Note: the PDK is modified. The flow below ran on ASAP7 with modified .lib files, in which the cells' delays, pin capacitances and power were randomly rescaled. The results are therefore not those of the original ASAP7. The other PDK files (.lef, .gds, wire RC) are unchanged.

===== src/rtl/ov5640_reg_seq_if.sv =====
// ov5640_reg_seq_if: single-byte write request bus between the register
// sequencer (master) and the I2C master controller (slave).
//
// Signals:
//   i2c_start  master->slave  one-cycle transaction trigger
//   i2c_end    slave->master  one-cycle transaction-complete pulse
//   wr_en      master->slave  write enable, held through the transaction
//   rd_en      master->slave  read enable (always 0 from the sequencer)
//   addr_num   master->slave  1 = 16-bit register address
//   byte_addr  master->slave  register address
//   wr_data    master->slave  register data
interface ov5640_reg_seq_if;

   logic        i2c_start;
   logic        i2c_end;
   logic        wr_en;
   logic        rd_en;
   logic        addr_num;
   logic [15:0] byte_addr;
   logic [7:0]  wr_data;

   modport master (
      output i2c_start,
      output wr_en,
      output rd_en,
      output addr_num,
      output byte_addr,
      output wr_data,
      input  i2c_end
   );

   modport slave (
      input  i2c_start,
      input  wr_en,
      input  rd_en,
      input  addr_num,
      input  byte_addr,
      input  wr_data,
      output i2c_end
   );

endinterface


===== src/rtl/ov5640_reg_seq.sv =====
// ov5640_reg_seq: OV5640 register-initialisation sequencer. Walks an
// external {addr16, data8} table and issues one I2C write per entry.
//
// Ports:
//   i_sys_clk      clock (same domain as the I2C controller)
//   i_sys_rst      synchronous active-high reset
//   i_cfg_restart  one-cycle pulse; reruns the table (DONE/ERR only)
//   i_tbl_data     table entry, valid one cycle after o_tbl_idx changes
//   o_tbl_idx      current table index
//   o_cfg_busy     high until the table completes or fails
//   o_cfg_done     level, table completed
//   o_cfg_err      level, an entry exhausted its retries
//   m_i2c          request bus to the I2C controller (master side)
module ov5640_reg_seq #(
   parameter int          REG_NUM      = 250,
   parameter int          IDX_W        = 8,
   parameter int          CNT_WAIT_MAX = 1023,
   parameter logic [15:0] DELAY_ADDR   = 16'hFFFF,
   parameter int          MS_CYCLES    = 1000,
   parameter int          TIMEOUT      = 4095,
   parameter int          MAX_RETRY    = 3
) (
   input  logic             i_sys_clk,
   input  logic             i_sys_rst,
   input  logic             i_cfg_restart,
   input  logic [23:0]      i_tbl_data,
   output logic [IDX_W-1:0] o_tbl_idx,
   output logic             o_cfg_busy,
   output logic             o_cfg_done,
   output logic             o_cfg_err,
   ov5640_reg_seq_if.master m_i2c
);

   localparam int PW_T = $clog2(CNT_WAIT_MAX + 1);
   localparam int PW   = (PW_T < 1) ? 1 : PW_T;
   localparam int TW_T = $clog2(TIMEOUT + 1);
   localparam int TW   = (TW_T < 1) ? 1 : TW_T;
   localparam int RW_T = $clog2(MAX_RETRY + 1);
   localparam int RW   = (RW_T < 1) ? 1 : RW_T;
   // 8-bit ms count times cycles/ms always fits in 8+clog2 bits
   localparam int DW   = 8 + $clog2(MS_CYCLES);

   typedef enum logic [3:0] {
      S_WAIT_PWR,
      S_FETCH,
      S_LATCH,
      S_START,
      S_WAIT_END,
      S_DELAY,
      S_NEXT,
      S_DONE,
      S_ERR
   } state_t;

   state_t           r_state;
   state_t           w_state_nxt;
   logic [PW-1:0]    r_pwr_cnt;
   logic [TW-1:0]    r_to_cnt;
   logic [RW-1:0]    r_retry;
   logic [DW-1:0]    r_dly_cnt;
   logic [IDX_W-1:0] r_idx;
   logic [15:0]      r_byte_addr;
   logic [7:0]       r_wr_data;

   logic             w_i2c_start;
   logic             w_wr_en;
   logic             w_busy;
   logic             w_done;
   logic             w_err;
   logic             w_is_dly;
   logic             w_pwr_hit;
   logic             w_to_hit;
   logic             w_retry_max;
   logic             w_dly_hit;
   logic             w_last;
   logic [DW-1:0]    w_dly_tgt;

   assign w_is_dly    = (i_tbl_data[23:8] == DELAY_ADDR);
   assign w_pwr_hit   = (r_pwr_cnt == PW'(CNT_WAIT_MAX - 1));
   assign w_to_hit    = (r_to_cnt == TW'(TIMEOUT - 1));
   assign w_retry_max = (r_retry == RW'(MAX_RETRY));
   assign w_dly_tgt   = DW'(r_wr_data) * DW'(MS_CYCLES);
   assign w_dly_hit   = (r_dly_cnt == w_dly_tgt - 1'b1);
   assign w_last      = (r_idx == IDX_W'(REG_NUM - 1));

   // Next state and Moore outputs
   always_comb begin
      w_state_nxt = r_state;
      w_i2c_start = 1'b0;
      w_wr_en     = 1'b0;
      w_busy      = 1'b1;
      w_done      = 1'b0;
      w_err       = 1'b0;
      unique case (r_state)
         S_WAIT_PWR: begin
            if (w_pwr_hit)
               w_state_nxt = S_FETCH;
         end
         S_FETCH: begin
            w_state_nxt = S_LATCH;
         end
         S_LATCH: begin
            if (w_is_dly && (i_tbl_data[7:0] != 8'd0))
               w_state_nxt = S_DELAY;
            else if (w_is_dly)
               w_state_nxt = S_NEXT;
            else
               w_state_nxt = S_START;
         end
         S_START: begin
            w_i2c_start = 1'b1;
            w_wr_en     = 1'b1;
            w_state_nxt = S_WAIT_END;
         end
         S_WAIT_END: begin
            w_wr_en = 1'b1;
            // a completion on the timeout cycle still counts
            if (m_i2c.i2c_end)
               w_state_nxt = S_NEXT;
            else if (w_to_hit && w_retry_max)
               w_state_nxt = S_ERR;
            else if (w_to_hit)
               w_state_nxt = S_START;
         end
         S_DELAY: begin
            if (w_dly_hit)
               w_state_nxt = S_NEXT;
         end
         S_NEXT: begin
            if (w_last)
               w_state_nxt = S_DONE;
            else
               w_state_nxt = S_FETCH;
         end
         S_DONE: begin
            w_busy = 1'b0;
            w_done = 1'b1;
            if (i_cfg_restart)
               w_state_nxt = S_FETCH;
         end
         S_ERR: begin
            w_busy = 1'b0;
            w_err  = 1'b1;
            if (i_cfg_restart)
               w_state_nxt = S_FETCH;
         end
         default: begin
            w_state_nxt = S_WAIT_PWR;
         end
      endcase
   end

   // State register and datapath
   always_ff @(posedge i_sys_clk) begin
      if (i_sys_rst) begin
         r_state     <= S_WAIT_PWR;
         r_pwr_cnt   <= '0;
         r_to_cnt    <= '0;
         r_retry     <= '0;
         r_dly_cnt   <= '0;
         r_idx       <= '0;
         r_byte_addr <= '0;
         r_wr_data   <= '0;
      end else begin
         r_state <= w_state_nxt;
         if (r_state == S_WAIT_PWR)
            r_pwr_cnt <= r_pwr_cnt + 1'b1;
         else
            r_pwr_cnt <= '0;
         unique case (r_state)
            S_LATCH: begin
               r_byte_addr <= i_tbl_data[23:8];
               r_wr_data   <= i_tbl_data[7:0];
               r_retry     <= '0;
               r_dly_cnt   <= '0;
            end
            S_START: begin
               r_to_cnt <= '0;
            end
            S_WAIT_END: begin
               r_to_cnt <= r_to_cnt + 1'b1;
               if (!m_i2c.i2c_end && w_to_hit && !w_retry_max)
                  r_retry <= r_retry + 1'b1;
            end
            S_DELAY: begin
               r_dly_cnt <= r_dly_cnt + 1'b1;
            end
            S_NEXT: begin
               if (!w_last)
                  r_idx <= r_idx + 1'b1;
            end
            S_DONE, S_ERR: begin
               if (i_cfg_restart)
                  r_idx <= '0;
            end
            default: begin
            end
         endcase
      end
   end

   assign o_tbl_idx       = r_idx;
   assign o_cfg_busy      = w_busy;
   assign o_cfg_done      = w_done;
   assign o_cfg_err       = w_err;

   assign m_i2c.i2c_start = w_i2c_start;
   assign m_i2c.wr_en     = w_wr_en;
   assign m_i2c.rd_en     = 1'b0;
   assign m_i2c.addr_num  = 1'b1;
   assign m_i2c.byte_addr = r_byte_addr;
   assign m_i2c.wr_data   = r_wr_data;

endmodule


===== src/flat_wrapper.sv =====
// flat-port wrapper written by rule: the top's interface ports become plain ports
module ov5640_reg_seq_flat 
#(
   parameter int          REG_NUM      = 250,
   parameter int          IDX_W        = 8,
   parameter int          CNT_WAIT_MAX = 1023,
   parameter logic [15:0] DELAY_ADDR   = 16'hFFFF,
   parameter int          MS_CYCLES    = 1000,
   parameter int          TIMEOUT      = 4095,
   parameter int          MAX_RETRY    = 3
)
  (i_sys_clk, i_sys_rst, i_cfg_restart, i_tbl_data, o_tbl_idx, o_cfg_busy, o_cfg_done, o_cfg_err, m_i2c_i2c_start, m_i2c_wr_en, m_i2c_rd_en, m_i2c_addr_num, m_i2c_byte_addr, m_i2c_wr_data, m_i2c_i2c_end);
  ov5640_reg_seq_if m_i2c_i ();
  input  logic i_sys_clk;
  input  logic i_sys_rst;
  input  logic i_cfg_restart;
  input  logic [23:0] i_tbl_data;
  output logic [IDX_W-1:0] o_tbl_idx;
  output logic o_cfg_busy;
  output logic o_cfg_done;
  output logic o_cfg_err;
  output wire logic [$bits(m_i2c_i.i2c_start)-1:0] m_i2c_i2c_start;
  output wire logic [$bits(m_i2c_i.wr_en)-1:0] m_i2c_wr_en;
  output wire logic [$bits(m_i2c_i.rd_en)-1:0] m_i2c_rd_en;
  output wire logic [$bits(m_i2c_i.addr_num)-1:0] m_i2c_addr_num;
  output wire logic [$bits(m_i2c_i.byte_addr)-1:0] m_i2c_byte_addr;
  output wire logic [$bits(m_i2c_i.wr_data)-1:0] m_i2c_wr_data;
  input wire logic [$bits(m_i2c_i.i2c_end)-1:0] m_i2c_i2c_end;
  assign m_i2c_i2c_start = m_i2c_i.i2c_start;
  assign m_i2c_wr_en = m_i2c_i.wr_en;
  assign m_i2c_rd_en = m_i2c_i.rd_en;
  assign m_i2c_addr_num = m_i2c_i.addr_num;
  assign m_i2c_byte_addr = m_i2c_i.byte_addr;
  assign m_i2c_wr_data = m_i2c_i.wr_data;
  assign m_i2c_i.i2c_end = m_i2c_i2c_end;
  ov5640_reg_seq #(.REG_NUM(REG_NUM), .IDX_W(IDX_W), .CNT_WAIT_MAX(CNT_WAIT_MAX), .DELAY_ADDR(DELAY_ADDR), .MS_CYCLES(MS_CYCLES), .TIMEOUT(TIMEOUT), .MAX_RETRY(MAX_RETRY)) u_core (.i_sys_clk(i_sys_clk), .i_sys_rst(i_sys_rst), .i_cfg_restart(i_cfg_restart), .i_tbl_data(i_tbl_data), .o_tbl_idx(o_tbl_idx), .o_cfg_busy(o_cfg_busy), .o_cfg_done(o_cfg_done), .o_cfg_err(o_cfg_err), .m_i2c(m_i2c_i));
endmodule

===== config.mk =====
export PLATFORM = asap7
export DESIGN_NAME = ov5640_reg_seq_flat
export DESIGN_NICKNAME = d
export VERILOG_FILES = /design/src/rtl/ov5640_reg_seq_if.sv /design/src/rtl/ov5640_reg_seq.sv /design/src/flat_wrapper.sv
export SDC_FILE = /design/constraint.sdc
export NUM_CORES = 1
export LEC_CHECK = 0
export BUFFER_PORTS_ARGS = -buffer_cell BUFx2_ASAP7_75t_R
export CELL_PAD_IN_SITES_DETAIL_PLACEMENT = 1
export CELL_PAD_IN_SITES_GLOBAL_PLACEMENT = 2
export CORE_ASPECT_RATIO = 2
export CORE_MARGIN = 0.75
export CORE_UTILIZATION = 42
export CORNER = TC
export CTS_BUF_LIST = BUFx16f_ASAP7_75t_R
export DETAILED_ROUTE_END_ITERATION = 16
export PLACE_DENSITY_LB_ADDON = 0.15
export SYNTH_ARGS = -nofsm -noshare
export SYNTH_HDL_FRONTEND = slang
export SYNTH_SLANG_ARGS = --single-unit
export TC_NLDM_LIB_FILES = /design/modified/asap7sc7p5t_AO_RVT_TT_nldm_211120.lib /design/modified/asap7sc7p5t_INVBUF_RVT_TT_nldm_220122.lib /design/modified/asap7sc7p5t_OA_RVT_TT_nldm_211120.lib /design/modified/asap7sc7p5t_SIMPLE_RVT_TT_nldm_211120.lib /design/modified/asap7sc7p5t_SEQ_RVT_TT_nldm_220123.lib

===== constraint.sdc =====
# times in ps, capacitances in fF
create_clock -name i_sys_clk -period 1240 [get_ports i_sys_clk]
set_input_delay 186 -clock i_sys_clk [delete_from_list [all_inputs] [get_ports i_sys_clk]]
set_output_delay 186 -clock i_sys_clk [all_outputs]
set_load 2 [all_outputs]

===== asap7_excerpts/config.mk =====
# From asap7/config.mk (excerpt)
# The design's config.mk overrides what is set with ?=.
export DONT_USE_CELLS          = *x1p*_ASAP7* *xp*_ASAP7*
export DONT_USE_CELLS          += SDF* ICG*
export MIN_ROUTING_LAYER       ?= M2
export MIN_CLK_ROUTING_LAYER   ?= M4
export MAX_ROUTING_LAYER       ?= M7

===== asap7_excerpts/tech.lef =====
# From asap7/lef/asap7_tech_1x_201209.lef (excerpt)
LAYER M1
  TYPE ROUTING ;
  DIRECTION VERTICAL ;
  PITCH 0.036 ;
  WIDTH 0.018 ;
END M1
LAYER M2
  TYPE ROUTING ;
  DIRECTION HORIZONTAL ;
  WIDTH 0.018 ;
  PITCH 0.045 0.036 ;
END M2
LAYER M3
  TYPE ROUTING ;
  DIRECTION VERTICAL ;
  PITCH 0.036 ;
  WIDTH 0.018 ;
END M3
LAYER M4
  TYPE ROUTING ;
  DIRECTION HORIZONTAL ;
  PITCH 0.048 ;
  WIDTH 0.024 ;
END M4
LAYER M5
  TYPE ROUTING ;
  DIRECTION VERTICAL ;
  PITCH 0.048 ;
  WIDTH 0.024 ;
END M5
LAYER M6
  TYPE ROUTING ;
  DIRECTION HORIZONTAL ;
  PITCH 0.064 ;
  WIDTH 0.032 ;
END M6
LAYER M7
  TYPE ROUTING ;
  DIRECTION VERTICAL ;
  PITCH 0.064 ;
  WIDTH 0.032 ;
  TYPE ROUTING ;
  DIRECTION VERTICAL ;
END M7
# From asap7/lef/asap7sc7p5t_28_R_1x_220121a.lef (excerpt)
SITE asap7sc7p5t
  CLASS CORE ;
  SIZE 0.054 BY 0.270 ;
END asap7sc7p5t

===== asap7_excerpts/setRC.tcl =====
# From asap7/setRC.tcl (excerpt)
# Resistance in kohm and capacitance in fF, per um of wire. Final timing uses extracted values instead.
set_layer_rc -layer M2 -resistance 4.62311E-02 -capacitance 1.84542E-01
set_layer_rc -layer M3 -resistance 3.63251E-02 -capacitance 1.53955E-01
set_layer_rc -layer M4 -resistance 2.03083E-02 -capacitance 1.89434E-01
set_layer_rc -layer M5 -resistance 1.93005E-02 -capacitance 1.71593E-01
set_layer_rc -layer M6 -resistance 1.18619E-02 -capacitance 1.76146E-01
set_layer_rc -layer M7 -resistance 1.25311E-02 -capacitance 1.47030E-01
set_wire_rc -signal -resistance 3.23151E-02 -capacitance 1.73323E-01
set_wire_rc -clock -resistance 5.13971E-02 -capacitance 1.44549E-01

===== asap7_excerpts/modified/cells.lib =====
/* modified .lib: these are not the original PDK's values */
/* Excerpt of the modified library that the flow read. It holds, for a selection of cell families,
   the type with the most instances after synthesis of run 1. Some cells of the worst setup path
   after layout of run 1 are included. Some of that path's arcs have their delay table, with only
   the index points near the path's slews and loads. Of an arc's conditions, only those that set its
   delay on the path are kept. Further tables are examples, with their first few index points only.
   All files have the units and conditions of the first. Other cells, attributes and tables are
   omitted. */
/* /design/modified/asap7sc7p5t_AO_RVT_TT_nldm_211120.lib (modified) */
library (asap7sc7p5t_AO_RVT_TT_nldm_211120) {
  delay_model : table_lookup;
  capacitive_load_unit (1,ff);
  leakage_power_unit : "1pW";
  time_unit : "1ps";
  voltage_unit : "1V";
  nom_voltage : 0.7;
  lu_table_template (delay_template_7x7_x1) {
    variable_1 : input_net_transition;
    variable_2 : total_output_net_capacitance;
  }
  cell (AO21x1_ASAP7_75t_R) {
    area : 0.08748;
    leakage_power () {
      value : 123.76;
    }
    pin (Y) {
      direction : output;
      function : "(A1 * A2) + (B)";
    }
    pin (A1) {
      direction : input;
      capacitance : 0.589387;
    }
    pin (A2) {
      direction : input;
      capacitance : 0.604221;
    }
    pin (B) {
      direction : input;
      capacitance : 0.604981;
    }
  }
  cell (AOI211x1_ASAP7_75t_R) {
    area : 0.17496;
    pin (Y) {
      direction : output;
      function : "(!A1 * !B * !C) + (!A2 * !B * !C)";
      timing () {
        related_pin : "B";
        timing_sense : negative_unate;
        timing_type : combinational;
        when : "(!A1 * A2 * !C)";
        cell_rise (delay_template_7x7_x1) {
          index_1 ("5, 10");
          index_2 ("0.72, 1.44, 2.88");
          values ( \
            "10.106, 13.4143, 19.9538", \
            "11.0801, 14.4098, 20.9792" \
          );
        }
      }
    }
    pin (A1) {
      direction : input;
      capacitance : 0.870633;
    }
    pin (A2) {
      direction : input;
      capacitance : 0.959361;
    }
    pin (B) {
      direction : input;
      capacitance : 0.933512;
    }
    pin (C) {
      direction : input;
      capacitance : 1.02204;
    }
  }
}
/* /design/modified/asap7sc7p5t_INVBUF_RVT_TT_nldm_220122.lib (modified) */
library (asap7sc7p5t_INVBUF_RVT_TT_nldm_211120) {
  lu_table_template (delay_template_7x7_x1) {
    variable_1 : input_net_transition;
    variable_2 : total_output_net_capacitance;
  }
  cell (BUFx2_ASAP7_75t_R) {
    area : 0.0729;
    leakage_power () {
      value : 133.697;
    }
    pin (Y) {
      direction : output;
      function : "A";
      timing () {
        related_pin : "A";
        timing_sense : positive_unate;
        timing_type : combinational;
        cell_rise (delay_template_7x7_x1) {
          index_1 ("5, 10");
          index_2 ("1.44, 2.88, 5.76");
          values ( \
            "16.2821, 19.47, 25.2144", \
            "17.9913, 21.1121, 26.9619" \
          );
        }
      }
    }
    pin (A) {
      direction : input;
      capacitance : 0.502222;
    }
  }
  cell (INVx1_ASAP7_75t_R) {
    area : 0.04374;
    leakage_power () {
      value : 41.4386;
    }
    pin (Y) {
      direction : output;
      function : "!A";
      timing () {
        related_pin : "A";
        timing_sense : negative_unate;
        timing_type : combinational;
        cell_rise (delay_template_7x7_x1) {
          index_1 ("10, 20");
          index_2 ("0.72, 1.44");
          values ( \
            "5.65458, 7.55034", \
            "7.53558, 9.92459" \
          );
        }
      }
    }
    pin (A) {
      direction : input;
      capacitance : 0.440149;
    }
  }
}
/* /design/modified/asap7sc7p5t_OA_RVT_TT_nldm_211120.lib (modified) */
library (asap7sc7p5t_OA_RVT_TT_nldm_211120) {
  lu_table_template (delay_template_7x7_x1) {
    variable_1 : input_net_transition;
    variable_2 : total_output_net_capacitance;
  }
  power_lut_template (power_template_7x7_x1) {
    variable_1 : input_transition_time;
    variable_2 : total_output_net_capacitance;
  }
  cell (OA211x2_ASAP7_75t_R) {
    area : 0.11664;
    leakage_power () {
      value : 282.034;
    }
    pin (Y) {
      direction : output;
      function : "(A1 * B * C) + (A2 * B * C)";
      timing () {
        related_pin : "A2";
        timing_sense : positive_unate;
        timing_type : combinational;
        cell_fall (delay_template_7x7_x1) {
          index_1 ("20, 40, 80");
          index_2 ("1.44, 2.88, 5.76");
          values ( \
            "20.0444, 22.2587, 25.8165", \
            "23.7742, 25.9612, 29.5205", \
            "29.8447, 32.1437, 35.8023" \
          );
        }
      }
      internal_power () {
        related_pin : "C";
        when : "(!A1 * A2 * B)";
        rise_power (power_template_7x7_x1) {
          index_1 ("5, 10, 20");
          index_2 ("1.44, 2.88, 5.76");
          values ( \
            "0.144136, 0.148871, 0.15492", \
            "0.142627, 0.147468, 0.153932", \
            "0.141551, 0.146021, 0.152097" \
          );
        }
      }
    }
    pin (A1) {
      direction : input;
      capacitance : 0.517378;
    }
    pin (A2) {
      direction : input;
      capacitance : 0.547922;
    }
    pin (B) {
      direction : input;
      capacitance : 0.417441;
    }
    pin (C) {
      direction : input;
      capacitance : 0.428721;
    }
  }
}
/* /design/modified/asap7sc7p5t_SIMPLE_RVT_TT_nldm_211120.lib (modified) */
library (asap7sc7p5t_SIMPLE_RVT_TT_nldm_211120) {
  lu_table_template (delay_template_7x7_x1) {
    variable_1 : input_net_transition;
    variable_2 : total_output_net_capacitance;
  }
  power_lut_template (power_template_7x7_x1) {
    variable_1 : input_transition_time;
    variable_2 : total_output_net_capacitance;
  }
  cell (AND2x2_ASAP7_75t_R) {
    area : 0.08748;
    leakage_power () {
      value : 266.619;
    }
    pin (Y) {
      direction : output;
      function : "(A * B)";
      timing () {
        related_pin : "A";
        timing_sense : positive_unate;
        timing_type : combinational;
        cell_rise (delay_template_7x7_x1) {
          index_1 ("5, 10");
          index_2 ("1.44, 2.88");
          values ( \
            "15.3048, 18.127", \
            "16.2589, 19.0726" \
          );
        }
      }
    }
    pin (A) {
      direction : input;
      capacitance : 0.347995;
    }
    pin (B) {
      direction : input;
      capacitance : 0.378952;
    }
  }
  cell (FAx1_ASAP7_75t_R) {
    area : 0.20412;
    leakage_power () {
      value : 197.336;
    }
    pin (CON) {
      direction : output;
      function : "(!A * !B) + (!A * !CI) + (!B * !CI)";
      timing () {
        related_pin : "CI";
        timing_sense : negative_unate;
        timing_type : combinational;
        when : "(!A * B)";
        cell_rise (delay_template_7x7_x1) {
          index_1 ("5, 10, 20");
          index_2 ("1.44, 2.88, 5.76");
          values ( \
            "13.6409, 20.0367, 32.7058", \
            "14.4915, 20.8925, 33.6805", \
            "16.2304, 22.6227, 35.3881" \
          );
        }
      }
    }
    pin (SN) {
      direction : output;
      function : "(A * B * !CI) + (A * !B * CI) + (!A * B * CI) + (!A * !B * !CI)";
    }
    pin (A) {
      direction : input;
      capacitance : 1.46157;
    }
    pin (B) {
      direction : input;
      capacitance : 1.59737;
    }
    pin (CI) {
      direction : input;
      capacitance : 1.19557;
    }
  }
  cell (NAND2x1_ASAP7_75t_R) {
    area : 0.08748;
    leakage_power () {
      value : 75.7255;
    }
    pin (Y) {
      direction : output;
      function : "(!A) + (!B)";
      timing () {
        related_pin : "A";
        timing_sense : negative_unate;
        timing_type : combinational;
        cell_rise (delay_template_7x7_x1) {
          index_1 ("5, 10, 20");
          index_2 ("0.72, 1.44, 2.88");
          values ( \
            "10.896, 14.0084, 20.0789", \
            "12.6971, 15.9117, 21.962", \
            "16.5382, 19.6922, 25.8175" \
          );
        }
      }
    }
    pin (A) {
      direction : input;
      capacitance : 0.693128;
    }
    pin (B) {
      direction : input;
      capacitance : 0.693232;
    }
  }
  cell (NOR2x1_ASAP7_75t_R) {
    area : 0.08748;
    leakage_power () {
      value : 96.8341;
    }
    pin (Y) {
      direction : output;
      function : "(!A * !B)";
      timing () {
        related_pin : "B";
        timing_sense : negative_unate;
        timing_type : combinational;
        cell_fall (delay_template_7x7_x1) {
          index_1 ("20, 40");
          index_2 ("0.72, 1.44");
          values ( \
            "10.2802, 13.054", \
            "13.4449, 17.2255" \
          );
        }
      }
    }
    pin (A) {
      direction : input;
      capacitance : 0.761034;
    }
    pin (B) {
      direction : input;
      capacitance : 0.773057;
    }
  }
  cell (OR3x1_ASAP7_75t_R) {
    area : 0.08748;
    leakage_power () {
      value : 117.556;
    }
    pin (Y) {
      direction : output;
      function : "(A) + (B) + (C)";
      internal_power () {
        related_pin : "C";
        rise_power (power_template_7x7_x1) {
          index_1 ("5, 10");
          index_2 ("0.72, 1.44, 2.88");
          values ( \
            "0.0511972, 0.0533392, 0.0551873", \
            "0.0493095, 0.0514117, 0.0535952" \
          );
        }
      }
    }
    pin (A) {
      direction : input;
      capacitance : 0.579679;
    }
    pin (B) {
      direction : input;
      capacitance : 0.542001;
    }
    pin (C) {
      direction : input;
      capacitance : 0.542281;
    }
  }
  cell (OR5x1_ASAP7_75t_R) {
    area : 0.11664;
    pin (Y) {
      direction : output;
      function : "(A) + (B) + (C) + (D) + (E)";
      timing () {
        related_pin : "E";
        timing_sense : positive_unate;
        timing_type : combinational;
        cell_fall (delay_template_7x7_x1) {
          index_1 ("10, 20, 40");
          index_2 ("0.72, 1.44, 2.88");
          values ( \
            "38.62, 42.3723, 48.4196", \
            "40.1843, 43.9409, 49.9833", \
            "42.8657, 46.6337, 52.6675" \
          );
        }
      }
    }
    pin (A) {
      direction : input;
      capacitance : 0.506328;
    }
    pin (B) {
      direction : input;
      capacitance : 0.460274;
    }
    pin (C) {
      direction : input;
      capacitance : 0.458646;
    }
    pin (D) {
      direction : input;
      capacitance : 0.459263;
    }
    pin (E) {
      direction : input;
      capacitance : 0.495825;
    }
  }
  cell (TIEHIx1_ASAP7_75t_R) {
    area : 0.04374;
    leakage_power () {
      value : 1.49062;
    }
    pin (H) {
      direction : output;
      function : "1";
    }
  }
  cell (XNOR2x2_ASAP7_75t_R) {
    area : 0.16038;
    leakage_power () {
      value : 272.018;
    }
    pin (Y) {
      direction : output;
      function : "(A * B) + (!A * !B)";
      timing () {
        related_pin : "B";
        timing_sense : negative_unate;
        timing_type : combinational;
        when : "!A";
        cell_fall (delay_template_7x7_x1) {
          index_1 ("10, 20, 40");
          index_2 ("2.88, 5.76, 11.52");
          values ( \
            "40.8029, 46.9874, 57.6837", \
            "43.5583, 49.7346, 60.432", \
            "47.6339, 53.8051, 64.5032" \
          );
        }
      }
    }
    pin (A) {
      direction : input;
      capacitance : 0.700312;
    }
    pin (B) {
      direction : input;
      capacitance : 0.677051;
    }
  }
}
/* /design/modified/asap7sc7p5t_SEQ_RVT_TT_nldm_220123.lib (modified) */
library (asap7sc7p5t_SEQ_RVT_TT_nldm_220123) {
  lu_table_template (delay_template_7x7) {
    variable_1 : input_net_transition;
    variable_2 : total_output_net_capacitance;
  }
  power_lut_template (passive_power_template_7x1) {
    variable_1 : input_transition_time;
  }
  cell (DFFHQNx1_ASAP7_75t_R) {
    area : 0.2916;
    leakage_power () {
      value : 213.655;
    }
    pin (QN) {
      direction : output;
      function : "IQN";
      timing () {
        related_pin : "CLK";
        timing_sense : non_unate;
        timing_type : rising_edge;
        cell_rise (delay_template_7x7) {
          index_1 ("5, 10, 20, 40");
          index_2 ("11.52, 23.04, 46.08");
          values ( \
            "96.6372, 142.289, 233.065", \
            "98.3684, 144.016, 234.801", \
            "101.628, 147.28, 238.056", \
            "107.046, 152.682, 243.462" \
          );
        }
      }
    }
    pin (CLK) {
      direction : input;
      capacitance : 0.484231;
      internal_power () {
        when : "(!D * !QN)";
        fall_power (passive_power_template_7x1) {
          index_1 ("5, 10, 20");
          values ( \
            "0.407424, 0.404988, 0.400799" \
          );
        }
      }
    }
    pin (D) {
      direction : input;
      capacitance : 0.569998;
    }
    ff (IQN,IQNN) {
      clocked_on : "CLK";
      next_state : "!D";
    }
  }
}

Results with the modified .lib:
## Word level (Yosys, flattened, before mapping)

Index checks and enable logic that the tools add are counted.

| storage, ports and cells | value |
|---|---|
| input port bits | 28 |
| memories | 0 |
| latch bits | 0 |
| bits in read-only memories | 0 |
| word-level logic and storage cells | 76 |
| memory bits (writable) | 0 |
| bits in registers | 78 |

| cells by class | value |
|---|---|
| magnitude comparators | 0 |
| equality and inequality tests | 20 |
| add/subtract/negate cells | 6 |
| muxes and demuxes | 22 |
| shifts and indexed selects | 0 |
| multipliers | 1 |
| divide/modulo/power cells | 0 |
| bitwise logic cells | 1 |
| reductions and logical operators | 18 |

Operator list:

| kind | count |
|---|---|
| 18-bit one-hot mux with 2 select lines | 1 |
| 4-bit one-hot mux with 8 select lines | 1 |
| 4-bit two-way mux | 7 |
| 12-bit one-hot mux with 2 select lines | 1 |
| 18-bit by 1-bit adder with 18-bit output, second input constant | 1 |
| 18-bit equality test | 1 |
| 18-bit by 1-bit subtractor with 18-bit output, second input constant | 1 |
| 16-bit equality test, second input constant | 1 |
| 4-bit by 3-bit equality test with 1-bit output, second input constant | 4 |
| 8-bit two-way mux | 2 |
| 8-bit one-hot mux with 2 select lines | 1 |
| 8-bit by 7-bit multiplier with 15-bit output, second input constant | 1 |
| 12-bit by 1-bit adder with 12-bit output, second input constant | 1 |
| 12-bit equality test, second input constant | 1 |
| 10-bit by 1-bit adder with 10-bit output, second input constant | 1 |
| 10-bit equality test, second input constant | 1 |
| 8-bit by 1-bit adder with 8-bit output, second input constant | 1 |
| 4-bit by 2-bit equality test with 1-bit output, second input constant | 2 |
| 8-bit equality test, second input constant | 1 |
| 2-bit by 1-bit inequality test with 1-bit output, second input constant | 4 |
| 2-bit nonzero test | 4 |
| 8-bit nonzero test | 1 |
| 3-bit two-way mux | 2 |
| 2-bit OR reduction | 3 |
| 16 further kinds | 24 |

## Depth between registers and ports, before layout

Gate-level depths: netlist of run 1.

| logic depth | value |
|---|---|
| depth after elaboration | 5 |
| mapped depth | 20 |
| depth with buffers taken out | 17 |

## Least setup slack after synthesis of run 1

No wires, ideal clock.

| timing path | value |
|---|---|
| path type | flip-flop to flip-flop |
| start | register u_core.r_wr_data[0], in the netlist u_core.m_i2c.wr_data[0] |
| end | register u_core.r_state[1] |
| arrival time | 515.6 ps |
| library setup time | 21.1 ps |
| stages on the path, launching flop included | 20 |
| data required time | 1,218.9 ps |
| path buffers | 2 |
| clock period less this slack | 536.7 ps |
| slack | 703.3 ps |
| cell sequence | DFFHQNx1 -> BUFx2 -> BUFx2 -> AND2x2 -> AND2x2 -> AO21x1 -> AOI22x1 -> FAx1 -> INVx1 -> FAx1 -> XNOR2x2 -> XNOR2x2 -> AND2x2 -> OR5x1 -> OA21x2 -> XNOR2x2 -> OR4x1 -> OR4x1 -> OA211x2 -> AOI211x1 |

| on the way | value |
|---|---|
| cells in the longest elaborated chain, start to end | 5 |

RTL lines:

| what | line | text |
|---|---|---|
| start, declared | ov5640_reg_seq.sv:63 | `logic [7:0] r_wr_data;` |
| start signal, assigned | ov5640_reg_seq.sv:173 | `r_wr_data <= i_tbl_data[7:0];` |
| 8-bit by 7-bit multiplier with 15-bit output | ov5640_reg_seq.sv:82 | `assign w_dly_tgt = DW'(r_wr_data) * DW'(MS_CYCLES);` |
| 18-bit by 1-bit subtractor with 18-bit output | ov5640_reg_seq.sv:83 | `assign w_dly_hit = (r_dly_cnt == w_dly_tgt - 1'b1);` |
| 18-bit equality test | ov5640_reg_seq.sv:83 |  |
| 2-bit by 1-bit inequality test with 1-bit output (no source line) | - |  |
| 4-bit AND reduction (no source line) | - |  |
| end signal, assigned | ov5640_reg_seq.sv:165 | `r_state <= w_state_nxt;` |
| end, declared | ov5640_reg_seq.sv:55 | `state_t r_state;` |

No other way between the ends.
A chain may end at the register's enable or synchronous reset.

## Final worst setup path of run 1

| timing path | value |
|---|---|
| start | register u_core.r_wr_data[1], in the netlist u_core.m_i2c.wr_data[1] |
| end | register u_core.r_state[1] |

Same word-level chain as after synthesis.

## The excerpt's cells in the synthesized netlist of run 1

Instances and area:

| library cell | count | area (µm²) |
|---|---|---|
| INVx1 | 96 | 4.199 |
| DFFHQNx1 | 78 | 22.745 |
| OR3x1 | 49 | 4.287 |
| OA211x2 | 46 | 5.365 |
| BUFx2 | 46 | 3.353 |
| AO21x1 | 37 | 3.237 |
| NAND2x1 | 33 | 2.887 |
| AND2x2 | 32 | 2.799 |
| NOR2x1 | 30 | 2.624 |
| XNOR2x2 | 26 | 4.170 |
| FAx1 | 19 | 3.878 |
| OR5x1 | 11 | 1.283 |
| AOI211x1 | 5 | 0.875 |
| TIEHIx1 | 1 | 0.044 |
| other types (22) | 236 | 26.244 |
| all cells | 745 | 87.990 |

## Slew, load and delay along the final worst setup path of run 1

Extracted parasitics: loads include the wires, and delays are computed at the effective capacitance, not at the whole load.

| start of the path | value |
|---|---|
| path type | flip-flop to flip-flop |
| clock arrival at the launching flip-flop | 46.3 ps |

Arc by arc:

| library cell | pins | transitions | wire delay to the input (ps) | input transition (ps) | load capacitance (fF) | arc delay (ps) | arrival at the output (ps) |
|---|---|---|---|---|---|---|---|
| DFFHQNx1 | CLK -> QN | rise -> rise | 0.0 | 12.7 | 13.47 | 106.2 | 152.5 |
| INVx1 | A -> Y | rise -> fall | 0.6 | 131.1 | 6.48 | 39.3 | 192.4 |
| FAx1 | A -> SN | fall -> fall | 0.8 | 48.1 | 1.69 | 37.7 | 230.9 |
| FAx1 | A -> SN | fall -> fall | 0.1 | 31.5 | 0.52 | 23.1 | 254.1 |
| INVx1 | A -> Y | fall -> rise | 0.0 | 14.3 | 1.23 | 7.9 | 262.0 |
| FAx1 | CI -> CON | rise -> fall | 0.1 | 9.7 | 1.68 | 11.9 | 274.0 |
| FAx1 | CON -> SN | fall -> rise | 0.0 | 19.4 | 0.50 | 8.3 | 282.4 |
| INVx1 | A -> Y | rise -> fall | 0.0 | 16.8 | 1.32 | 7.7 | 290.1 |
| FAx1 | CI -> CON | fall -> rise | 0.1 | 8.6 | 3.31 | 22.5 | 312.7 |
| FAx1 | CON -> SN | rise -> fall | 0.0 | 45.4 | 2.28 | 16.1 | 328.8 |
| XNOR2x2 | A -> Y | fall -> rise | 0.2 | 40.5 | 1.29 | 38.1 | 367.1 |
| XNOR2x2 | B -> Y | rise -> fall | 0.1 | 13.4 | 6.03 | 48.3 | 415.5 |
| AOI21x1 | A1 -> Y | fall -> rise | 0.4 | 29.2 | 2.37 | 17.2 | 433.1 |
| NOR2x1 | B -> Y | rise -> fall | 0.3 | 24.6 | 0.62 | 10.6 | 444.0 |
| OR5x1 | C -> Y | fall -> fall | 0.1 | 10.8 | 0.79 | 37.1 | 481.1 |
| OR5x1 | E -> Y | fall -> fall | 0.1 | 13.6 | 0.63 | 38.7 | 520.0 |
| OR4x1 | D -> Y | fall -> fall | 0.0 | 12.6 | 0.66 | 31.4 | 551.4 |
| OR4x1 | D -> Y | fall -> fall | 0.1 | 11.1 | 3.24 | 41.3 | 592.7 |
| OA211x2 | A2 -> Y | fall -> fall | 0.3 | 26.7 | 1.03 | 20.6 | 613.6 |
| AOI211x1 | B -> Y | fall -> rise | 0.1 | 8.2 | 0.61 | 10.2 | 623.9 |

| end of the path | value |
|---|---|
| arrival time | 624.0 ps |
| data required time | 1,268.0 ps |
| slack | 644.1 ps |

Results with the modified .lib:
==> reports/metrics.cfg, run 1 <==
[worst_setup_path]
cp_data_required_time_ps = 1268
regToRegSetupSlack_ps = 644
rr_worst_depth = 17
crit_type = flip-flop to flip-flop
worstSetupEndpointType = flip-flop
arrival_ps = 624
cp-start-kind = flip-flop
critPathMaxFanout = 20

[clock_tree]
clkSlewWorstSetupHoldPaths_ps = 13
tritoncts = done
cts.sinks = 78
numCtsBuffers = 9
clkLatencyLatePin_ps = 46
htree_levels = 3
postCtsSetupRepairBufs = 0
root_buffer = BUFx16f
cts_resized = 0
hold_buffers = 0
cts_buffer_depth = 2

[place]
port_buffers = 64
place_congestion = 0.5371
hpwlAfterDp_um = 1650

[yosys]
ys_seq_elements = 78
synthTopCellsByArea = DFFHQNx1, OA211x2, OR3x1
synthXorXnorAreaFrac_pct = 8.235
ys.flop_type = DFFHQNx1
synth.cell_area_um2 = 87.99
syn_inst = 745
synth_top_area_share_pct = 25.85
yosys.area_share.simple_pct = 28.95
yosys_warnings = 1
synth_comb_area_leader = simple AND/OR/NAND/NOR gates
synth_nets = 792
synth_compound_area_share_pct = 22.83
synth_seq_area_share_pct = 25.85
synth_fa_ha_area_share_pct = 5.452
yosys.area.top_type = DFFHQNx1
syn_area_per_cell_um2 = 0.1181
ys_async_sr_fraction_pct = 0
synth_cell_types = 36

[die]
row_count = 75
die_width_um = 11.73
core_area_um2 = 206.7
dieArea_um2 = 257.8
die_y_um = 21.97
pin_count = 67
start_util_pct = 42.57

[timing]
tightest_slew_ps = 195.3
fin_skew_ps = 3.744
report.final.hold_viol_count = 0
finalCritPeriodShare_pct = 48.06
relSlewSlack_pct = 38.97
finalCriticalPeriod_ps = 595.9
grt_setup_unrepaired = false
max_freq_mhz = 1678
finalSetupViolCount = 0
report.final.slew_viol_count = 0
fin_setup_tns_ps = 0

[route]
final_antenna_net_count = 0
drt_iter0_markers = 130
firstDrtPassIters = 4
routed_via_density = 6.913
num_vias = 6422
wl_per_cell_um = 2.225
drt_wl_total_um = 2067
drc = 0

[power_and_ir_drop]
power_density_nw_per_um2 = 5138
total_power_mw = 0.5038
power_leakage_nw = 106.9
ir_drop_uv = 2030

[global_routing]
grt_max_degree = 44
grt_pass1_vias = 6658
grtUsageTotal_pct = 10.07
grt_first_pass_wirelength_um = 3279
grt_overflow = 0

[finish]
nets = 821
area_delta_synth_final_pct = 11.45
final_layout_size_suffix_gt1_share_pct = 36.97
antenna_cells = 0
postLayoutCoreUtil_pct = 47.45

[run_status]
outcome = completed

[run]
drv_cap = 0

[worst_hold_path]
hold_depth = 2
hp-class = flip-flop to flip-flop

==> metrics by stage <==
step	instance area [um^2]	worst slack (ps)	cells	hold slack [ps]
3_5_place_dp	93.68	647.4	913	56.39
3_3_place_gp	93.68	660.4	913	56.20
6_report	98.07	644.1	929	56.58
4_1_cts	98.07	643.9	929	56.68
5_1_grt	98.07	616.8	929	57.64
2_1_floorplan	87.99	703.3	745	57.03
==> cells in the mapped netlist, drive strengths merged (28+ instances only) <==
cell type / n
INV: 96
DFFHQN: 78
OR3: 49
BUF: 46
OA211: 46
OR2: 42
AO21: 39
NAND2: 33
AND2: 32
OA21: 32
NOR2: 30
AND3: 29
XNOR2: 28
==> flip-flops by register name, indices dropped and copies added (netlist names) <==
name,count
u_core.m_i2c.byte_addr,16
u_core.m_i2c.wr_data,8
u_core.o_tbl_idx,8
u_core.r_dly_cnt,18
u_core.r_pwr_cnt,10
u_core.r_retry,2
u_core.r_state,4
u_core.r_to_cnt,12
==> cells by family (layout without fill, tap and decap cells) <==
family	Yosys count	in the layout
simple gates	274	274
xor+xnor	45	45
other cells	2	2
flops	78	78
fa+ha+maj	26	26
compound gates	178	178
buf+inv	142	176
==> cells in the final DEF (no fill, tap or decap), types with 5 or more instances in the layout <==
cell type,n
OAI21x1,11
OR4x1,18
INVx1,96
OR5x1,11
BUFx2,64
DFFHQNx1,78
OR2x2,42
AO21x1,37
XOR2x2,17
AND2x2,32
AND3x1,29
NOR2x1,30
BUFx16f,9
AND5x1,5
AND4x1,18
OR3x1,49
MAJx2,7
AOI21x1,26
NAND2x1,33
FAx1,19
XNOR2x2,26
OA211x2,46
AOI211x1,5
OA21x2,32
==> where the power goes <==
group / switching, mW / internal (mW)
clock: 0.0380 / 0.0345
combinational: 0.205 / 0.141
sequential: 0.0175 / 0.0677
total: 0.260 / 0.244
==> final timing paths <==
kind / start / end
worst min-delay path: u_core.m_i2c.byte_addr[14] / u_core.m_i2c.byte_addr[14]
worst max-delay path: u_core.m_i2c.wr_data[1] / u_core.r_state[1]
worst max register to register: u_core.m_i2c.wr_data[1] / u_core.r_state[1]
worst min register to register: u_core.m_i2c.byte_addr[14] / u_core.m_i2c.byte_addr[14]
==> final cells by class <==
| class | instances | area, um^2 |
|---|---|---|
| tie cells | 2 | 0.08748 |
| multi-input cells | 523 | 57.61 |
| inverters | 96 | 4.199 |
| fillers | 1450 | 108.6 |
| clock inverters | 7 | 1.502 |
| flip-flops and latches | 78 | 22.74 |
| clock buffers | 9 | 2.887 |
| repair buffers | 64 | 4.666 |
| well taps | 150 | 4.374 |
==> metal layers <==
layer	track usage (%)	share of wire, %	wire (um)	vias to the layer above
M1	-	-	-	2578
M2	16.73	31	644	3621
M3	26.30	63	1308	168
M4	1.739	2.8	57	55
M5	2.698	2.8	57	0
M6	0	0	0	0
M7	0	0	0	-
==> critical path, stage by stage (launching register included) <==
cell and delay (ps):
DFFHQNx1 106, INVx1 39, FAx1 38, FAx1 23, INVx1 8, FAx1 20
INVx1 8, FAx1 39, XNOR2x2 38, XNOR2x2 48, AOI21x1 17, NOR2x1 11
OR5x1 37, OR5x1 39, OR4x1 31, OR4x1 41, OA211x2 21, AOI211x1 10
No activity file was read; power rests on OpenSTA's default activity.
==> inputs of run 2 (changes only) <==
Settings changed: CORE_UTILIZATION 42 to 35.
Clock period 1240 ps to 540 ps, I/O delays scaled along.
Results with the modified .lib:
==> reports/metrics.cfg, run 2 (same netlist as run 1, synthesis figures left out) <==
[run_status]
outcome = completed

[clock_tree]
hold_buffers = 0
root_buffer = BUFx16f
cts.sinks = 78
clkSlewWorstSetupHoldPaths_ps = 11
cts_buffer_depth = 2
clkLatencyLatePin_ps = 46
numCtsBuffers = 9
htree_levels = 3
tritoncts = done

[worst_setup_path]
crit_family = simple AND/OR/NAND/NOR gates
arrival_ps = 547
path_buf_inv = 1
cp-start-kind = flip-flop
worstSetupEndpointType = flip-flop
crit_type = flip-flop to flip-flop
critPathMaxStageDelay_ps = 52
crit_slowest_cell = DFFHQNx1
cp_cell_sequence = BUFx3, XOR2x2, AO221x1, NAND2x1, FAx1, XNOR2x2, XNOR2x2, AOI21x1, NOR2x1, OR5x1, OR5x1, OR4x1, OR4x1, OA211x2, AOI211x1
critPathMaxFanout = 16
cp_data_required_time_ps = 567

[finish]
final_cell_mix = INVx1, DFFHQNx1, BUFx2, OR3x1, OA211x2
largest_reg_flops = 18
regMostFlops = u_core.r_dly_cnt
final_common_cell = INVx1
nets = 847
antenna_cells = 0
final_layout_size_suffix_gt1_share_pct = 39.01
area_delta_synth_final_pct = 14.57

[timing]
fin_setup_tns_ps = 0
grt_setup_unrepaired = false
finalCritPeriodShare_pct = 96.37
report.final.hold_viol_count = 0
max_freq_mhz = 1922
report.final.slew_viol_count = 0
fin_skew_ps = 4.223
relSlewSlack_pct = 36.17
finalCriticalPeriod_ps = 520.4
tightest_slew_ps = 204.3
finalSetupViolCount = 0

[route]
routed_via_density = 6.820
drt_wl_total_um = 2166
firstDrtPassIters = 4
drt_iter0_markers = 105
final_antenna_net_count = 0
m2Wirelength_um = 671
drc = 0
num_vias = 6609
m4_length_um = 63
wl_m3_um = 1357
wl_per_cell_um = 2.235

[global_routing]
grt_pass1_vias = 6838
grtUsageTotal_pct = 8.869
grt_max_degree = 43
grt_first_pass_wirelength_um = 3372
grt_overflow = 0

[die]
die_width_um = 12.71
dieArea_um2 = 304.1
pin_count = 67
core_area_um2 = 247.5
row_count = 82
die_y_um = 23.92
start_util_pct = 35.55

[run]
drv_cap = 0

[power_and_ir_drop]
power_density_nw_per_um2 = 11790
total_power_mw = 1.188
power_leakage_nw = 110.8
ir_drop_uv = 3841

[place]
place_congestion = 0.5332
hpwlAfterDp_um = 1733
port_buffers = 64

[worst_hold_path]
hp-class = flip-flop to flip-flop

## run 2: power breakdown
group | internal [mW] | switching (mW)
clock | 0.0767 | 0.0834
sequential | 0.156 | 0.0194
combinational | 0.356 | 0.497
total | 0.588 | 0.600
## run 2: path summary, 6_finish.rpt
kind	start	endpoint	slack, ps	depth (start not counted)
worst max-delay path	u_core.m_i2c.wr_data[0]	u_core.r_state[1]	20	15
worst min-delay path	u_core.m_i2c.byte_addr[0]	u_core.m_i2c.byte_addr[0]	56	2
worst max register to register	u_core.m_i2c.wr_data[0]	u_core.r_state[1]	20	15
worst min register to register	u_core.m_i2c.byte_addr[0]	u_core.m_i2c.byte_addr[0]	56	2
## run 2: timing repair
action | in CTS | in global routing
setup buffers | 0 | 3
setup endpoints to repair | 0 | 1
resized for setup | 0 | 1
## run 2: worst reg2reg max path, stage delays in order, from the launching register on
cell and delay (ps):
DFFHQNx1 52, BUFx3 33, XOR2x2 41, AO221x1 24, NAND2x1 20, FAx1 40
XNOR2x2 38, XNOR2x2 46, AOI21x1 17, NOR2x1 10, OR5x1 36, OR5x1 39
OR4x1 32, OR4x1 41, OA211x2 21, AOI211x1 12
## run 2: layer usage
metal	track usage [%]	vias up	share of wire (%)
M1	-	2631	-
M2	14.16	3732	31
M3	23.56	184	63
M4	1.635	62	2.9
M5	2.563	0	3.4
M6	0	0	0
M7	0	-	0
## run 2: cell type report
cell class | instances | area [um^2]
fillers | 1601 | 146.7
multi-input cells | 523 | 57.61
flip-flops and latches | 78 | 22.74
repair buffers | 90 | 7.028
well taps | 164 | 4.782
inverters | 96 | 4.199
clock buffers | 9 | 2.887
clock inverters | 7 | 1.473
tie cells | 2 | 0.08748
## run 2: through the flow
step / cells / setup slack (ps) / hold slack, ps / util (%) / area (um^2)
3_5_place_dp: 950 / 21.65 / 56.43 / 38.85 / 96.16
4_1_cts: 966 / 16.29 / 56.71 / 40.62 / 100.5
6_report: 969 / 19.61 / 56.31 / 40.73 / 100.8
5_1_grt: 969 / 1.431 / 57.74 / 40.73 / 100.8
2_1_floorplan: 745 / 3.269 / 57.03 / - / 87.99
3_3_place_gp: 950 / 30.30 / 56.19 / 38.85 / 96.16
==> inputs of run 3 (changes only) <==
Settings changed: CORE_UTILIZATION 35 to 39.
Clock period 540 ps to 518 ps, I/O delays scaled along.
Results with the modified .lib:
==> reports/metrics.cfg, run 3 (same netlist as run 1, synthesis figures left out) <==
[finish]
regMostFlops = u_core.r_dly_cnt
fillers = 1520
final_common_cell = INVx1
fin_cells = 966
final_layout_size_suffix_gt1_share_pct = 39.75
largest_reg_flops = 18
design_area_um2 = 101.0
area_delta_synth_final_pct = 14.78
final_cell_mix = INVx1, DFFHQNx1, BUFx2, OR3x1, OA211x2
nets = 853
antenna_cells = 0

[timing]
grt_setup_unrepaired = true
relSlewSlack_pct = 37.21
finalCritPeriodShare_pct = 97.91
worst_hold_slack_ps = 56.65
finalCriticalPeriod_ps = 507.2
report.final.slew_viol_count = 0
finalSetupViolCount = 0
max_freq_mhz = 1972
report.final.hold_viol_count = 0
finalWorstSetupSlack_ps = 10.80
tightest_slew_ps = 200.9
fin_skew_ps = 3.743

[run]
drv_cap = 0

[die]
start_util_pct = 39.48
pin_count = 67
die_width_um = 12.12
dieArea_um2 = 275.7
row_count = 78
die_y_um = 22.74
core_area_um2 = 222.9

[power_and_ir_drop]
sequentialPowerShare_pct = 14.7
switchingPower_mw = 0.6333
comb_power_share_pct = 72.4
swShare_pct = 50.52
power_leakage_nw = 112.6
ir_drop_uv = 3745
clkPwrFrac_pct = 12.9
p_int_mw = 0.6201
power_density_nw_per_um2 = 12410

[worst_hold_path]
holdPathEnd = u_core.m_i2c.byte_addr[11]
hp-class = flip-flop to flip-flop
hold_depth = 2
min_from = u_core.m_i2c.byte_addr[11]

[worst_setup_path]
critPathMaxFanout = 8
rr_worst_depth = 17
regToRegSetupSlack_ps = 11
crit_slowest_cell = DFFHQNx1
cp-start-kind = flip-flop
cp_data_required_time_ps = 545
cp_cell_sequence = AND2x2, AND2x2, AO21x1, AOI22x1, FAx1, INVx1, FAx1, XNOR2x2, XNOR2x2, AOI21x1, NOR2x1, OR5x1, OR5x1, OR4x1, OR4x1, OA211x2, AOI211x1
arrival_ps = 534
worstReg2RegStart = u_core.m_i2c.wr_data[1]
critPathMaxStageDelay_ps = 63
worstSetupEndpointType = flip-flop
r2r_end = u_core.r_state[1]
crit_type = flip-flop to flip-flop

[global_routing]
grt_pass1_vias = 6841
grt_max_degree = 43
grtUsageTotal_pct = 9.561
grt_first_pass_wirelength_um = 3335
grt_overflow = 0

[place]
pre_cts_ws_ps = 6.189
place_congestion = 0.5542
dpl.cell_count = 944
hpwlAfterDp_um = 1717
port_buffers = 64
dpl-instance-area_um2 = 96.24

[route]
firstDrtPassIters = 3
drc = 0
drt_wl_total_um = 2150
drt_iter0_markers = 158
num_vias = 6552
wl_per_cell_um = 2.226
routed_via_density = 6.783
final_antenna_net_count = 0

[clock_tree]
numCtsBuffers = 9
cts_buffer_depth = 2
htree_levels = 3
clkSlewWorstSetupHoldPaths_ps = 11
tritoncts = done
hold_buffers = 0
cts.sinks = 78
clkLatencyLatePin_ps = 46
root_buffer = BUFx16f

[run_status]
outcome = completed

-- run 3: cell types whose count changed in the layout (fill, tap and decap cells not counted), sizes merged --
| cell | change |
|---|---|
| BUF | +6 |
| CKINVDC | -2 |
| INV | +1 |
-- run 3: worst max-delay path: cells and delay by family, from the launching register on --
family                   cells  cell delay [ps]
XOR/XNOR                     2               87
AO/OA/AOI/OAI                5               80
AND/OR/NAND/NOR              7              190
buffers and inverters        1                8
adder cells (fa/ha/maj)      2               58
flip-flops                   1               63
-- run 3: per-stage QoR --
stage / total power, mW / util (%) / TNS [ps]
6_report: 1.253 / 45.31 / 0
5_1_grt: 1.314 / 45.31 / -6.881
4_1_cts: 1.241 / 44.92 / 0
3_5_place_dp: 1.078 / 43.18 / 0
3_3_place_gp: 1.062 / 43.18 / 0
2_1_floorplan: 0.9328 / - / 0
-- run 3: worst max-delay path by stage --
stage | startpoint | endpoint | slack, ps | depth (start not counted)
after floorplan | u_core.m_i2c.wr_data[5] | u_core.r_state[1] | 0.3 | 17
after global routing | u_core.m_i2c.wr_data[1] | u_core.r_state[1] | -6 | 17
after global placement | u_core.m_i2c.wr_data[1] | u_core.r_state[1] | 17 | 16
after detailed placement | u_core.m_i2c.wr_data[1] | u_core.r_state[1] | 6 | 15
final | u_core.m_i2c.wr_data[1] | u_core.r_state[1] | 11 | 17
after CTS | u_core.m_i2c.wr_data[1] | u_core.r_state[1] | 2 | 15
-- run 3: what timing repair did --
item / in CTS / in global routing
setup endpoints to repair: 0 / 4
gates resized for setup: 0 / 5
setup buffers: 0 / 7
-- run 3: area by class of cell --
type	instances	area, um^2	area share (%)
flip-flops and latches	78	22.74	22.52
well taps	156	4.549	4.504
clock inverters	6	1.006	0.9961
clock buffers	9	2.887	2.858
multi-input cells	523	57.68	57.11
inverters	96	4.228	4.187
tie cells	2	0.08748	0.08662
repair buffers	96	7.815	7.738
-- run 3: power groups by stage --
stage / logic (mW) / clock network (mW) / registers, mW
3_5_place_dp: 0.891 / 0 / 0.187
6_report: 0.907 / 0.162 / 0.184
2_1_floorplan: 0.754 / 0 / 0.178
3_3_place_gp: 0.875 / 0 / 0.186
5_1_grt: 0.957 / 0.170 / 0.186
4_1_cts: 0.892 / 0.164 / 0.184
-- run 3: metal layers --
layer / track usage, % / vias up / routed length [um]
M1: - / 2641 / -
M6: 0 / 0 / 0
M4: 1.494 / 56 / 66
M5: 2.833 / 0 / 59
M2: 14.80 / 3682 / 641
M3: 25.90 / 173 / 1383
M7: 0 / - / 0
